$ cat config.mk
export PLATFORM = asap7
export DESIGN_NAME = uart_prog_loader
export DESIGN_NICKNAME = d
export VERILOG_FILES = /design/src/rtl/uart_loader_pkg.sv /design/src/rtl/loader_word_asm.sv /design/src/rtl/uart_prog_loader.sv
export SDC_FILE = /design/constraint.sdc
export NUM_CORES = 1
export LEC_CHECK = 0
export ABC_AREA = 1
export ABC_CLOCK_PERIOD_IN_PS = 810
export BUFFER_PORTS_ARGS = -buffer_cell BUFx3_ASAP7_75t_R
export CAP_MARGIN = 10
export CORE_MARGIN = 2.5
export CORE_UTILIZATION = 60
export CORNER = TC
export DETAILED_ROUTE_END_ITERATION = 8
export PLACE_DENSITY_LB_ADDON = 0.12
export SKIP_LAST_GASP = 1
export SLEW_MARGIN = 20
export SYNTH_ARGS = -nofsm -noshare
export SYNTH_HDL_FRONTEND = slang
export SYNTH_SLANG_ARGS = --single-unit
$ cat constraint.sdc
# times in ps, capacitances in fF
create_clock -name CLK -period 810 [get_ports CLK]
set_clock_uncertainty 20 [all_clocks]
set_input_delay 40.5 -clock CLK [delete_from_list [all_inputs] [get_ports CLK]]
set_output_delay 40.5 -clock CLK [all_outputs]
set_load 2 [all_outputs]
$ cat src/rtl/uart_loader_pkg.sv
// rtl/uart_loader_pkg.sv - shared state encodings and error codes for the UART program loader
package uart_loader_pkg;

   typedef enum logic [2:0] {
      ST_RUN     = 3'd0,
      ST_IDLE    = 3'd1,
      ST_CNT_MSB = 3'd2,
      ST_DATA    = 3'd3,
      ST_CSUM    = 3'd4,
      ST_DONE    = 3'd5,
      ST_ERROR   = 3'd6
   } loader_state_t;

   localparam logic [1:0] ERR_NONE    = 2'b00;
   localparam logic [1:0] ERR_COUNT   = 2'b01;
   localparam logic [1:0] ERR_CSUM    = 2'b10;
   localparam logic [1:0] ERR_TIMEOUT = 2'b11;

   localparam int HEADER_BYTES = 2;

endpackage

$ cat src/rtl/loader_word_asm.sv
// rtl/loader_word_asm.sv - little-endian byte-to-word assembler with byte-lane counter
module loader_word_asm #(
   parameter int WORD_BYTES = 2
) (
   input  logic                    clk,
   input  logic                    rst_n,
   input  logic                    clear,
   input  logic                    byte_valid,
   input  logic [7:0]              byte_in,
   output logic [8*WORD_BYTES-1:0] word_next,
   output logic                    word_ready
);

   localparam int IW    = 8 * WORD_BYTES;
   localparam int IDX_W = (WORD_BYTES > 1) ? $clog2(WORD_BYTES) : 1;
   localparam logic [IDX_W-1:0] LAST_IDX = IDX_W'(WORD_BYTES - 1);

   logic [IDX_W-1:0] idx;

   assign word_ready = byte_valid && (idx == LAST_IDX);

   always_ff @(posedge clk or negedge rst_n) begin
      if (!rst_n) begin
         idx <= '0;
      end else if (clear) begin
         idx <= '0;
      end else if (byte_valid) begin
         idx <= word_ready ? '0 : idx + 1'b1;
      end
   end

   generate
      if (WORD_BYTES == 1) begin : g_single
         assign word_next = byte_in;
      end else begin : g_multi
         // Older bytes shift down so the first byte of a word ends up in lane 0.
         logic [IW-9:0] upper;

         assign word_next = {byte_in, upper};

         always_ff @(posedge clk or negedge rst_n) begin
            if (!rst_n) begin
               upper <= '0;
            end else if (clear) begin
               upper <= '0;
            end else if (byte_valid) begin
               upper <= word_next[IW-1:8];
            end
         end
      end
   endgenerate

endmodule

$ cat src/rtl/uart_prog_loader.sv
// rtl/uart_prog_loader.sv - length-prefixed UART frame loader into instruction memory with CPU reset hold
module uart_prog_loader
   import uart_loader_pkg::*;
#(
   parameter int WORD_BYTES     = 2,
   parameter int ADDR_W         = 16,
   parameter int DEPTH          = 256,
   parameter int ADDR_STEP      = 1,
   parameter int TIMEOUT_CYCLES = 50_000_000,
   parameter int AUTO_START     = 0
) (
   input  logic                    CLK,
   input  logic                    RESET,
   input  logic                    reload_n,
   input  logic                    start,
   input  logic [7:0]              rx_byte,
   input  logic                    rx_valid,
   output logic                    mem_we,
   output logic [ADDR_W-1:0]       mem_addr,
   output logic [8*WORD_BYTES-1:0] mem_wdata,
   output logic [15:0]             loaded_count,
   output logic                    cpu_rst,
   output logic                    cpu_run_en,
   output logic                    done,
   output logic                    err,
   output logic [1:0]              err_code,
   output logic [2:0]              state
);

   loader_state_t state_q, state_d;
   logic [1:0]    err_d;
   logic [15:0]   count_q;
   logic [15:0]   count_full;
   logic [7:0]    csum_q;
   logic [31:0]   tmo_q;
   logic          tmo_active;
   logic          timeout_hit;
   logic          asm_valid;
   logic          word_ready;
   logic [8*WORD_BYTES-1:0] word_next;
   logic [16:0]   words_done;
   logic          last_word;

   assign count_full = {rx_byte, count_q[7:0]};
   assign tmo_active = (state_q == ST_CNT_MSB) || (state_q == ST_DATA) || (state_q == ST_CSUM);
   assign timeout_hit = (TIMEOUT_CYCLES != 0) && tmo_active && !rx_valid &&
                        (tmo_q == 32'(TIMEOUT_CYCLES - 1));
   assign asm_valid  = rx_valid && reload_n && (state_q == ST_DATA);

   // A write still on mem_we has not reached loaded_count yet, so include it.
   assign words_done = {1'b0, loaded_count} + {16'd0, mem_we} + 17'd1;
   assign last_word  = (words_done == {1'b0, count_q});

   loader_word_asm #(
      .WORD_BYTES(WORD_BYTES)
   ) u_word_asm (
      .clk        (CLK),
      .rst_n      (RESET),
      .clear      (!reload_n),
      .byte_valid (asm_valid),
      .byte_in    (rx_byte),
      .word_next  (word_next),
      .word_ready (word_ready)
   );

   always_ff @(posedge CLK or negedge RESET) begin
      if (!RESET) begin
         state_q <= ST_RUN;
      end else begin
         state_q <= state_d;
      end
   end

   always_comb begin
      state_d = state_q;
      err_d   = err_code;
      if (!reload_n) begin
         state_d = ST_IDLE;
         err_d   = ERR_NONE;
      end else if (timeout_hit) begin
         state_d = ST_ERROR;
         err_d   = ERR_TIMEOUT;
      end else begin
         case (state_q)
            ST_IDLE: if (rx_valid) state_d = ST_CNT_MSB;
            ST_CNT_MSB: begin
               if (rx_valid) begin
                  if ({16'd0, count_full} > 32'(DEPTH)) begin
                     state_d = ST_ERROR;
                     err_d   = ERR_COUNT;
                  end else if (count_full == 16'd0) begin
                     state_d = ST_CSUM;
                  end else begin
                     state_d = ST_DATA;
                  end
               end
            end
            ST_DATA: if (word_ready && last_word) state_d = ST_CSUM;
            ST_CSUM: begin
               if (rx_valid) begin
                  if (rx_byte == csum_q) begin
                     state_d = ST_DONE;
                  end else begin
                     state_d = ST_ERROR;
                     err_d   = ERR_CSUM;
                  end
               end
            end
            ST_DONE: if ((AUTO_START != 0) || start) state_d = ST_RUN;
            default: state_d = state_q;
         endcase
      end
   end

   always_comb begin
      state      = state_q;
      cpu_rst    = !((state_q == ST_DONE) || (state_q == ST_RUN));
      cpu_run_en = (state_q == ST_RUN);
      done       = ((state_q == ST_DONE) || (state_q == ST_RUN)) && (err_code == ERR_NONE);
      err        = (state_q == ST_ERROR);
   end

   always_ff @(posedge CLK or negedge RESET) begin
      if (!RESET) begin
         mem_we       <= 1'b0;
         mem_addr     <= '0;
         mem_wdata    <= '0;
         loaded_count <= '0;
         err_code     <= ERR_NONE;
         count_q      <= '0;
         csum_q       <= '0;
         tmo_q        <= '0;
      end else if (!reload_n) begin
         mem_we       <= 1'b0;
         mem_addr     <= '0;
         loaded_count <= '0;
         err_code     <= ERR_NONE;
         count_q      <= '0;
         csum_q       <= '0;
         tmo_q        <= '0;
      end else begin
         err_code <= err_d;
         mem_we   <= word_ready;
         if (word_ready) begin
            mem_wdata <= word_next;
         end
         if (mem_we) begin
            mem_addr     <= mem_addr + ADDR_W'(ADDR_STEP);
            loaded_count <= loaded_count + 16'd1;
         end
         if (rx_valid && ((state_q == ST_IDLE) || (state_q == ST_CNT_MSB) || (state_q == ST_DATA))) begin
            csum_q <= csum_q ^ rx_byte;
         end
         if (rx_valid && (state_q == ST_IDLE)) begin
            count_q[7:0] <= rx_byte;
         end
         if (rx_valid && (state_q == ST_CNT_MSB)) begin
            count_q[15:8] <= rx_byte;
         end
         if (rx_valid || !tmo_active) begin
            tmo_q <= '0;
         end else begin
            tmo_q <= tmo_q + 32'd1;
         end
      end
   end

endmodule

$ cat asap7_excerpts/config.mk
# Excerpt of asap7/config.mk
# A value set with ?= is a default, which the design's own settings replace.
export DONT_USE_CELLS          = *x1p*_ASAP7* *xp*_ASAP7*
export DONT_USE_CELLS          += SDF* ICG*
export IO_PLACER_H             ?= M4
export IO_PLACER_V             ?= M5
export PLACE_DENSITY ?= 0.60
export MIN_ROUTING_LAYER       ?= M2
export MIN_CLK_ROUTING_LAYER   ?= M4
export MAX_ROUTING_LAYER       ?= M7
$ cat asap7_excerpts/tech.lef
# Excerpt of asap7/lef/asap7_tech_1x_201209.lef
LAYER M1
  TYPE ROUTING ;
  DIRECTION VERTICAL ;
  PITCH 0.036 ;
  WIDTH 0.018 ;
END M1
LAYER M2
  TYPE ROUTING ;
  DIRECTION HORIZONTAL ;
  WIDTH 0.018 ;
  PITCH 0.045 0.036 ;
END M2
LAYER M3
  TYPE ROUTING ;
  DIRECTION VERTICAL ;
  PITCH 0.036 ;
  WIDTH 0.018 ;
END M3
LAYER M4
  TYPE ROUTING ;
  DIRECTION HORIZONTAL ;
  PITCH 0.048 ;
  WIDTH 0.024 ;
END M4
LAYER M5
  TYPE ROUTING ;
  DIRECTION VERTICAL ;
  PITCH 0.048 ;
  WIDTH 0.024 ;
END M5
LAYER M6
  TYPE ROUTING ;
  DIRECTION HORIZONTAL ;
  PITCH 0.064 ;
  WIDTH 0.032 ;
END M6
LAYER M7
  TYPE ROUTING ;
  DIRECTION VERTICAL ;
  PITCH 0.064 ;
  WIDTH 0.032 ;
  TYPE ROUTING ;
  DIRECTION VERTICAL ;
END M7
# Excerpt of asap7/lef/asap7sc7p5t_28_R_1x_220121a.lef
SITE asap7sc7p5t
  CLASS CORE ;
  SIZE 0.054 BY 0.270 ;
END asap7sc7p5t
$ cat asap7_excerpts/setRC.tcl
# Excerpt of asap7/setRC.tcl
# Resistance in kohm and capacitance in fF, per um of wire. Final timing uses extracted values instead.
set_layer_rc -layer M2 -resistance 4.62311E-02 -capacitance 1.84542E-01
set_layer_rc -layer M3 -resistance 3.63251E-02 -capacitance 1.53955E-01
set_layer_rc -layer M4 -resistance 2.03083E-02 -capacitance 1.89434E-01
set_layer_rc -layer M5 -resistance 1.93005E-02 -capacitance 1.71593E-01
set_layer_rc -layer M6 -resistance 1.18619E-02 -capacitance 1.76146E-01
set_layer_rc -layer M7 -resistance 1.25311E-02 -capacitance 1.47030E-01
set_wire_rc -signal -resistance 3.23151E-02 -capacitance 1.73323E-01
set_wire_rc -clock -resistance 5.13971E-02 -capacitance 1.44549E-01
$ cat asap7_excerpts/cells.lib
/* Excerpt of the cell library that the flow read, with its values unchanged. It holds, for a
   selection of cell families, the type with the most instances after synthesis. It also covers part
   of the worst setup path after synthesis. Some of that path's arcs have their delay table, with
   only the index points near the path's slews and loads. Where several tables fit an arc's edges,
   the slowest sets its delay; tables that set no delay on this path are left out. Further tables
   are examples, with their first few index points only. Units and nominal conditions, the same in
   each file, are given once. Other cells, attributes and tables are omitted. */
/* asap7/lib/NLDM/asap7sc7p5t_AO_RVT_TT_nldm_211120.lib.gz */
library (asap7sc7p5t_AO_RVT_TT_nldm_211120) {
  delay_model : table_lookup;
  capacitive_load_unit (1,ff);
  leakage_power_unit : "1pW";
  time_unit : "1ps";
  voltage_unit : "1V";
  nom_temperature : 25;
  nom_voltage : 0.7;
  operating_conditions (PVT_0P7V_25C) {
    process : 1;
    temperature : 25;
    voltage : 0.7;
  }
  lu_table_template (delay_template_7x7_x1) {
    variable_1 : input_net_transition;
    variable_2 : total_output_net_capacitance;
  }
  cell (AOI21x1_ASAP7_75t_R) {
    area : 0.11664;
    pin (Y) {
      direction : output;
      function : "(!A1 * !B) + (!A2 * !B)";
      max_capacitance : 23.04;
      timing () {
        related_pin : "A2";
        timing_sense : negative_unate;
        timing_type : combinational;
        cell_rise (delay_template_7x7_x1) {
          index_1 ("10, 20");
          index_2 ("0.72, 1.44, 2.88");
          values ( \
            "11.6247, 14.4887, 20.0967", \
            "14.1163, 17.1697, 22.8172" \
          );
        }
      }
    }
    pin (A1) {
      direction : input;
      capacitance : 1.11252;
    }
    pin (A2) {
      direction : input;
      capacitance : 0.963289;
    }
    pin (B) {
      direction : input;
      capacitance : 1.13437;
    }
  }
}
/* asap7/lib/NLDM/asap7sc7p5t_INVBUF_RVT_TT_nldm_220122.lib.gz */
library (asap7sc7p5t_INVBUF_RVT_TT_nldm_211120) {
  cell (INVx1_ASAP7_75t_R) {
    area : 0.04374;
    leakage_power () {
      value : 51.1588;
    }
    pin (Y) {
      direction : output;
      function : "!A";
      max_capacitance : 46.08;
    }
    pin (A) {
      direction : input;
      capacitance : 0.619928;
    }
  }
}
/* asap7/lib/NLDM/asap7sc7p5t_OA_RVT_TT_nldm_211120.lib.gz */
library (asap7sc7p5t_OA_RVT_TT_nldm_211120) {
  lu_table_template (delay_template_7x7_x1) {
    variable_1 : input_net_transition;
    variable_2 : total_output_net_capacitance;
  }
  cell (OAI21x1_ASAP7_75t_R) {
    area : 0.11664;
    pin (Y) {
      direction : output;
      function : "(!A1 * !A2) + (!B)";
      max_capacitance : 46.08;
      timing () {
        related_pin : "A2";
        timing_sense : negative_unate;
        timing_type : combinational;
        cell_fall (delay_template_7x7_x1) {
          index_1 ("20, 40");
          index_2 ("0.72, 1.44, 2.88");
          values ( \
            "11.1191, 13.4981, 17.8524", \
            "14.0621, 16.9359, 21.9755" \
          );
        }
      }
    }
    pin (A1) {
      direction : input;
      capacitance : 1.1124;
    }
    pin (A2) {
      direction : input;
      capacitance : 0.952497;
    }
    pin (B) {
      direction : input;
      capacitance : 1.25069;
    }
  }
}
/* asap7/lib/NLDM/asap7sc7p5t_SEQ_RVT_TT_nldm_220123.lib */
library (asap7sc7p5t_SEQ_RVT_TT_nldm_220123) {
  lu_table_template (delay_template_7x7) {
    variable_1 : input_net_transition;
    variable_2 : total_output_net_capacitance;
  }
  power_lut_template (passive_power_template_7x1) {
    variable_1 : input_transition_time;
  }
  cell (DFFASRHQNx1_ASAP7_75t_R) {
    area : 0.37908;
    leakage_power () {
      value : 288.555;
    }
    pin (QN) {
      direction : output;
      function : "IQN";
      max_capacitance : 46.08;
      timing () {
        related_pin : "CLK";
        timing_sense : non_unate;
        timing_type : rising_edge;
        cell_fall (delay_template_7x7) {
          index_1 ("5, 10, 20");
          index_2 ("0.72, 1.44, 2.88");
          values ( \
            "52.3163, 58.133, 67.2161", \
            "54.0278, 59.8579, 68.9454", \
            "57.3852, 63.2169, 72.3062" \
          );
        }
      }
    }
    pin (CLK) {
      direction : input;
      capacitance : 0.462899;
      internal_power () {
        when : "(!D * !RESETN * !SETN * !QN)";
        rise_power (passive_power_template_7x1) {
          index_1 ("5, 10, 20");
          values ( \
            "0.267014, 0.264108, 0.259228" \
          );
        }
      }
    }
    pin (D) {
      direction : input;
      capacitance : 0.561679;
    }
    pin (RESETN) {
      direction : input;
      capacitance : 0.73979;
    }
    pin (SETN) {
      direction : input;
      capacitance : 1.07945;
    }
    ff (IQN,IQNN) {
      clear : "!SETN";
      clocked_on : "CLK";
      next_state : "!D";
      preset : "!RESETN";
    }
  }
}
/* asap7/lib/NLDM/asap7sc7p5t_SIMPLE_RVT_TT_nldm_211120.lib.gz */
library (asap7sc7p5t_SIMPLE_RVT_TT_nldm_211120) {
  lu_table_template (delay_template_7x7_x1) {
    variable_1 : input_net_transition;
    variable_2 : total_output_net_capacitance;
  }
  cell (AND3x1_ASAP7_75t_R) {
    area : 0.08748;
    leakage_power () {
      value : 100.76;
    }
    pin (Y) {
      direction : output;
      function : "(A * B * C)";
      max_capacitance : 46.08;
    }
    pin (A) {
      direction : input;
      capacitance : 0.589755;
    }
    pin (B) {
      direction : input;
      capacitance : 0.553015;
    }
    pin (C) {
      direction : input;
      capacitance : 0.55229;
    }
  }
  cell (NAND2x1_ASAP7_75t_R) {
    area : 0.08748;
    leakage_power () {
      value : 91.2355;
    }
    pin (Y) {
      direction : output;
      function : "(!A) + (!B)";
      max_capacitance : 46.08;
    }
    pin (A) {
      direction : input;
      capacitance : 0.990183;
    }
    pin (B) {
      direction : input;
      capacitance : 0.990331;
    }
  }
  cell (NAND2x2_ASAP7_75t_R) {
    area : 0.1458;
    pin (Y) {
      direction : output;
      function : "(!A) + (!B)";
      max_capacitance : 92.16;
      timing () {
        related_pin : "B";
        timing_sense : negative_unate;
        timing_type : combinational;
        cell_fall (delay_template_7x7_x1) {
          index_1 ("40, 80");
          index_2 ("1.44, 2.88, 5.76, 11.52");
          values ( \
            "13.0418, 17.0663, 23.338, 32.9277", \
            "16.1875, 21.5632, 30.1308, 43.3229" \
          );
        }
      }
    }
    pin (A) {
      direction : input;
      capacitance : 1.92205;
    }
    pin (B) {
      direction : input;
      capacitance : 2.03952;
    }
  }
  cell (NOR2x1_ASAP7_75t_R) {
    area : 0.08748;
    leakage_power () {
      value : 82.0628;
    }
    pin (Y) {
      direction : output;
      function : "(!A * !B)";
      max_capacitance : 46.08;
    }
    pin (A) {
      direction : input;
      capacitance : 1.00136;
    }
    pin (B) {
      direction : input;
      capacitance : 1.01718;
    }
  }
  cell (NOR2x2_ASAP7_75t_R) {
    area : 0.1458;
    pin (Y) {
      direction : output;
      function : "(!A * !B)";
      max_capacitance : 92.16;
      timing () {
        related_pin : "B";
        timing_sense : negative_unate;
        timing_type : combinational;
        cell_rise (delay_template_7x7_x1) {
          index_1 ("20, 40");
          index_2 ("2.88, 5.76");
          values ( \
            "16.01, 21.7877", \
            "20.4957, 27.949" \
          );
        }
      }
    }
    pin (A) {
      direction : input;
      capacitance : 1.93079;
    }
    pin (B) {
      direction : input;
      capacitance : 2.05083;
    }
  }
  cell (XNOR2x2_ASAP7_75t_R) {
    area : 0.16038;
    pin (Y) {
      direction : output;
      function : "(A * B) + (!A * !B)";
      max_capacitance : 92.16;
      timing () {
        related_pin : "B";
        timing_sense : negative_unate;
        timing_type : combinational;
        when : "!A";
        cell_fall (delay_template_7x7_x1) {
          index_1 ("20, 40");
          index_2 ("1.44, 2.88");
          values ( \
            "38.2382, 41.883", \
            "42.1618, 45.8018" \
          );
        }
      }
    }
    pin (A) {
      direction : input;
      capacitance : 0.972655;
    }
    pin (B) {
      direction : input;
      capacitance : 0.940348;
    }
  }
}
* After elaboration in Yosys (flattened, before gate mapping)
Cells that the tools add are included.
Cells by class: add/subtract/negate cells 6, order comparisons 1, equal/unequal tests 23, multiplexer cells 35, bitwise operators 1, reductions and logical operators 25
Operators with widths (number):
- two-way mux 16 bit | 5
- two-way mux 32 bit | 2
- two-way mux 8 bit | 6
- adder 16 x 1 -> 16 bit, second input constant | 2
- adder 32 x 1 -> 32 bit, second input constant | 1
- == test 32 x 26 -> 1 bit, second input constant | 1
- two-way mux 3 bit | 9
- != test 4 bit, second input constant | 5
- adder 16 x 1 -> 17 bit | 1
- adder 17 x 1 -> 17 bit, second input constant | 1
- == test 17 x 16 -> 1 bit | 1
- > comparator 16 x 9 -> 1 bit, second input constant | 1
- zero test 16 bit | 1
- case mux 3 bit (5 select lines) | 1
- two-way mux 2 bit | 7
- logical AND 1 bit | 10
- != test 2 x 1 -> 1 bit, second input constant | 5
- == test 3 bit, second input constant | 3
- == test 8 bit | 1
- != test 4 x 3 -> 1 bit, second input constant | 2
- XOR 8 bit | 1
- != test 7 x 1 -> 1 bit, second input constant | 1
- == test 3 x 2 -> 1 bit, second input constant | 2
- logical OR 1 bit | 6
- other kinds (11) | 16
Storage, ports and cells: register bits after elaboration 119, input port bits 13, output and inout port bits 58, logic and storage cells 103

* Longest topological paths before layout
depth after elaboration 8, depth in mapped cells 14, depth with buffers taken out 13

* Cells and area by module
A second synthesis with hierarchy kept.
Unflattened totals: cell total of the unflattened synthesis 839, area, all modules 111.202 um^2
By module, submodules not included:
- uart_prog_loader | instances 1, cells each 780, area each 102.818 um^2, seq. area each 41.699 um^2
- loader_word_asm | instances 1, cells each 59, area each 8.384 um^2, seq. area each 3.412 um^2

* Worst setup path before layout
No wires, ideal clock.
path kind register to register, start point register mem_we, end point register state_q[0] (netlist: state[0]), setup time 22.9 ps, arrival time 306.2 ps, required time 767.1 ps, setup slack 460.9 ps, stages on the path, launching flop included 13, path buffers 1, clock period less this slack 349.1 ps, cell sequence DFFASRHQNx1 BUFx12f AOI21x1 NAND2x2 NOR2x2 XNOR2x2 NAND2x1 NOR2x1 NAND2x1 NOR2x1 AOI21x1 OAI21x1 NAND2x1
Between the ends: longest elaborated chain between the ends 6
RTL lines:
- start, declared | RTL line uart_prog_loader.sv:18 | output logic mem_we,
- start signal, assigned | RTL line uart_prog_loader.sv:143 | mem_we <= word_ready;
- adder 16 x 1 -> 17 bit | RTL line uart_prog_loader.sv:51 | assign words_done = {1'b0, loaded_count} + {16'd0, mem_we} + 17'd1;
- adder 17 x 1 -> 17 bit | RTL line uart_prog_loader.sv:51
- == test 17 x 16 -> 1 bit | RTL line uart_prog_loader.sv:52 | assign last_word = (words_done == {1'b0, count_q});
- logical AND 1 bit | RTL line uart_prog_loader.sv:98 | ST_DATA: if (word_ready && last_word) state_d = ST_CSUM;
- != test 4 x 3 -> 1 bit (no line)
- AND reduction 6 bit (no line)
- end signal, assigned | RTL line uart_prog_loader.sv:70 | state_q <= state_d;
- end, declared | RTL line uart_prog_loader.sv:30 | loader_state_t state_q, state_d;
No other way between the ends. A chain may end at the register's enable or synchronous reset.

* Worst setup path in the final report
start point register state_q[2] (netlist: state[2]), end point register tmo_q[24]
Between the ends: longest elaborated chain between the ends 7, elaborated cells on any way between the ends 9, those cells by class eq/ne (3); mux (2); reduce/logical (4)
RTL lines:
- == test 3 x 2 -> 1 bit | RTL line uart_prog_loader.sv:45 | assign tmo_active = (state_q == ST_CNT_MSB) || (state_q == ST_DATA) || (state_q == ST_CSUM);
- logical OR 1 bit | RTL line uart_prog_loader.sv:45
- logical OR 1 bit * | RTL line uart_prog_loader.sv:45
- zero test 1 bit * | RTL line uart_prog_loader.sv:160 | if (rx_valid || !tmo_active) begin
- logical OR 1 bit * | RTL line uart_prog_loader.sv:160
- two-way mux 32 bit * | RTL line uart_prog_loader.sv:160
- two-way mux 32 bit * | RTL line uart_prog_loader.sv:133 | end else if (!reload_n) begin
- end signal, assigned | RTL line uart_prog_loader.sv:163 | tmo_q <= tmo_q + 32'd1;
- end, declared | RTL line uart_prog_loader.sv:35 | logic [31:0] tmo_q;
Every way passes the cells marked *; elsewhere a longest branch is shown, timed or not.

* The excerpt's cells in the synthesized netlist
Cells by type:
- INVx1 | number 138, area of all instances 6.036 um^2
- DFFASRHQNx1 | number 119, area of all instances 45.111 um^2
- NOR2x1 | number 97, area of all instances 8.486 um^2
- NAND2x1 | number 83, area of all instances 7.261 um^2
- AND3x1 | number 63, area of all instances 5.511 um^2
- OAI21x1 | number 41, area of all instances 4.782 um^2
- AOI21x1 | number 25, area of all instances 2.916 um^2
- XNOR2x2 | number 5, area of all instances 0.802 um^2
- NAND2x2 | number 5, area of all instances 0.729 um^2
- NOR2x2 | number 3, area of all instances 0.437 um^2
- other types (28) | number 242, area of all instances 25.996 um^2
- total | number 821, area of all instances 108.067 um^2

* Cell delays on the worst setup path before layout
No wires, ideal clock.
Start of the path: path kind register to register, launch clock arrival 0.0 ps
Arc by arc:
- DFFASRHQNx1 | timing arc CLK -> QN, edges rise -> fall, slew at the input 0.0 ps, fanout 1, output load 2.34 fF, arc delay 62.1 ps, output arrival 62.1 ps
- BUFx12f | timing arc A -> Y, edges fall -> fall, slew at the input 34.3 ps, fanout 9, output load 10.07 fF, arc delay 27.7 ps, output arrival 89.8 ps
- AOI21x1 | timing arc A1 -> Y, edges fall -> rise, slew at the input 12.1 ps, fanout 6, output load 6.83 fF, arc delay 35.7 ps, output arrival 125.5 ps
- NAND2x2 | timing arc B -> Y, edges rise -> fall, slew at the input 64.9 ps, fanout 3, output load 3.92 fF, arc delay 22.6 ps, output arrival 148.1 ps
- NOR2x2 | timing arc B -> Y, edges fall -> rise, slew at the input 27.4 ps, fanout 4, output load 3.88 fF, arc delay 19.9 ps, output arrival 168.0 ps
- XNOR2x2 | timing arc B -> Y, edges rise -> fall, slew at the input 25.5 ps, fanout 1, output load 0.99 fF, arc delay 38.2 ps, output arrival 206.2 ps
- NAND2x1 | timing arc B -> Y, edges fall -> rise, slew at the input 10.5 ps, fanout 1, output load 0.96 fF, arc delay 11.3 ps, output arrival 217.6 ps
- NOR2x1 | timing arc A -> Y, edges rise -> fall, slew at the input 16.8 ps, fanout 1, output load 0.99 fF, arc delay 13.6 ps, output arrival 231.2 ps
- NAND2x1 | timing arc B -> Y, edges fall -> rise, slew at the input 14.0 ps, fanout 1, output load 0.96 fF, arc delay 12.5 ps, output arrival 243.7 ps
- NOR2x1 | timing arc A -> Y, edges rise -> fall, slew at the input 16.2 ps, fanout 1, output load 0.96 fF, arc delay 13.3 ps, output arrival 257.0 ps
- AOI21x1 | timing arc A2 -> Y, edges fall -> rise, slew at the input 13.7 ps, fanout 3, output load 2.86 fF, arc delay 21.0 ps, output arrival 278.0 ps
- OAI21x1 | timing arc A2 -> Y, edges rise -> fall, slew at the input 32.8 ps, fanout 1, output load 0.95 fF, arc delay 13.9 ps, output arrival 291.9 ps
- NAND2x1 | timing arc A -> Y, edges fall -> rise, slew at the input 17.9 ps, fanout 1, output load 0.56 fF, arc delay 14.3 ps, output arrival 306.2 ps
At the end point: arrival time 306.2 ps, required time 767.1 ps, setup slack 460.9 ps

==> flow_metrics.tcl <==
set metrics [dict create \
    status "completed" \
    fin_crit_sh 0.571 \
    port_buffers 70 \
    grt_pass1_wl_um 3480 \
    fin_nets 1054 \
    hold_depth 4 \
    initial_core_util 0.625 \
    max_freq_ghz 2.16 \
    yosys_warnings 1 \
    synthCells 821 \
    r2r_cells 8 \
    numCtsBuffers 17 \
    timing.rr.end "tmo_q[24]" \
    grt-ovfl-total 0 \
    dr.pass1.iters 4 \
    wl_per_cell_um 1.88 \
    peakVddDrop_v 0.00192 \
    synth_top_flop_cell "DFFASRHQNx1" \
    worst_pin_slew_ps 204 \
    synthArstFlopShare 1.00 \
    finalSetupTns_ps 0 \
    die_y_um 18.4 \
    gp_congestion 0.564 \
    synth_top_area_frac 0.417 \
    top_layer "M5" \
    critPathTopFamily "simple AND/OR/NAND/NOR gates" \
    routed-wl-m3_um 1110 \
    drive_gt1_frac 0.224 \
    fin_ws_ps 347 \
    cts_num_sinks 119 \
    drc 0 \
    wl_m2_um 776 \
    critPathCaptureType "register" \
    cp-start-kind "register" \
    via_per_inst 6.65 \
    crit_fanout 24 \
    finalCriticalPeriod_ps 463 \
    rsz0062_at_grt "no" \
    core_area_um2 173 \
    chipWidth_um 18.4 \
    vias 7652 \
    crit_type "register to register" \
    power.density_nw_per_um2 4290 \
    m4WireLength_um 205 \
    synth_area_leaders "DFFASRHQNx1, NOR2x1, NAND2x1, INVx1, AND3x1" \
    cts_tree "done" \
    num_io_pins 71 \
    min_to "loaded_count[15]" \
    rows 48 \
    synth_area_leader_cell "DFFASRHQNx1" \
    clk_latency_ps 87 \
    drt-initial-drc-count 229 \
    die_area_um2 339 \
    cts_buffer_depth 2 \
    avgSynthCellArea_um2 0.132 \
    yosysSeqAreaShare 0.417 \
    place_ws_ps 332 \
    rr_startpoint "state[2]" \
    syn_to_final_growth_pct 18.5 \
    crit_slowest_cell "DFFASRHQNx1" \
    final_hold_viol_count 0 \
    path_buf_inv 3 \
    min_from "reload_n" \
    gr-usage-all-layers 0.0774 \
    yosysUniqueCellTypes 38 \
    grt_max_degree 68 \
    diodes 0 \
    cts_htree_levels 4 \
    slew_headroom 0.364 \
    drt-total-wl_um 2160 \
    final-max-slew-violation-count 0 \
    ys_seq_elements 119 \
    final-setup-viol-count 0 \
    synthTopCellsByCount "INVx1, DFFASRHQNx1, NOR2x1, NAND2x1, AND3x1" \
    synth_most_common_cell "INVx1" \
    slowest_delay_ps 90 \
    hpwl_um 1570 \
    crit_chain "INVx5 > AND3x2 > INVx2 > AO21x1 > NOR2x1 > INVx2 > AO21x1 > AOI21x1" \
    syn-cell-area_um2 108 \
    worstPathRequired_ps 856 \
    grt_pass1_vias 6925 \
    reg2reg_slack_ps 347 \
    cp.arrival_ps 509 \
    p_leak_uw 0.0962 \
    path_clk_slew_ps 15 \
    drv_cap 0 \
    min_path_type "primary input to register" \
    postRouteAntennaNets 0 \
    cts_root_buffer "BUFx4" \
]
[report_power, final]
group | switching, µW | total [µW] | internal [µW]
Clock | 76.6 | 196 | 120
Sequential | 22.6 | 174 | 151
Combinational | 96.8 | 179 | 82.2
Total | 196 | 549 | 353
[cell usage in the layout, fill, tap and decap left out, types with 2 or more instances in the layout]
cell	count
XOR2x2	27
NAND2x1	83
TIEHIx1	119
NAND2x2	5
OAI21x1	41
INVx4	5
INVx1	138
AOI21x1	25
BUFx10	20
NOR2x2	3
NAND3x1	12
INVx3	4
AND5x1	2
OR4x1	3
OA211x2	7
OA21x2	16
NOR2x1	97
INVx2	10
BUFx2	33
BUFx8	3
AND3x1	63
AND4x1	12
NOR3x1	8
AO22x1	8
AO21x1	59
OR3x1	25
AND2x2	20
XNOR2x2	5
BUFx3	72
DFFASRHQNx1	119
[cells by family (layout without fill, tap and decap cells)]
group                     count (synthesis)  after routing  share of synthesized area
buffers and inverters                   172            287                     0.0814
xor gates and xnor gates                 33             33                     0.0491
and+or+nand+nor                         338            338                      0.297
DFF                                     119            119                      0.417
AOI/OAI and AO/OA                       158            158                      0.154
other                                     1            119                   0.000405
[registers in the layout (all words and copies together), names as in the netlist]
name,flops
count_q,16
csum_q,8
err_code,2
loaded_count,16
mem_addr,16
mem_wdata,16
mem_we,1
state,3
tmo_q,32
u_word_asm.g_multi.upper,8
u_word_asm.idx,1
[how the worst max path moves through the flow]
stage | startpoint | to | slack, ps | cells past startpoint
3_5_place_dp | reload_n | state[1] | 332 | 14
4_1_cts | state[2] | tmo_q[24] | 356 | 8
6_report | state[2] | tmo_q[24] | 347 | 8
5_1_grt | state[2] | tmo_q[24] | 341 | 8
3_3_place_gp | reload_n | state[0] | 337 | 14
2_1_floorplan | mem_we | state[0] | 461 | 12
[stage by stage]
stage	std cells	hold WS [ps]	utilization	instance area, µm²	total power (µW)
final	1150	2.07	0.741	128	549
after global routing	1150	0.554	0.741	128	568
after CTS	1147	0.423	0.740	128	550
after detailed placement	1084	37.9	0.696	120	351
after global placement	1084	37.7	0.696	120	349
after floorplan	939	-0.663	-	113	306
[worst min-delay path: stages]
cell and delay, ps:
BUFx2 16, BUFx3 39, OAI21x1 17, AOI21x1 10
[final cells by class]
cell class                 instances  area [µm²]
inverter                         149        6.72
clock buffer                      23        4.53
fill                             931        44.8
clock inverter                     9       0.729
tap                               96        2.80
multi-input combinational        529        54.1
sequential                       119        45.1
tie                              119        5.21
timing repair buffer             106        8.88
[repair_timing]
action	CTS	global route
hold buffers	31	3
endpoints found under the hold margin	124	4
setup buffers	0	0
[layer usage]
layer,global-route usage,vias up
M7,0,-
M2,0.175,4181
M1,-,2945
M4,0.0195,72
M3,0.160,454
M6,0,0
M5,0.0213,0
(Power assumes the default switching activity.)
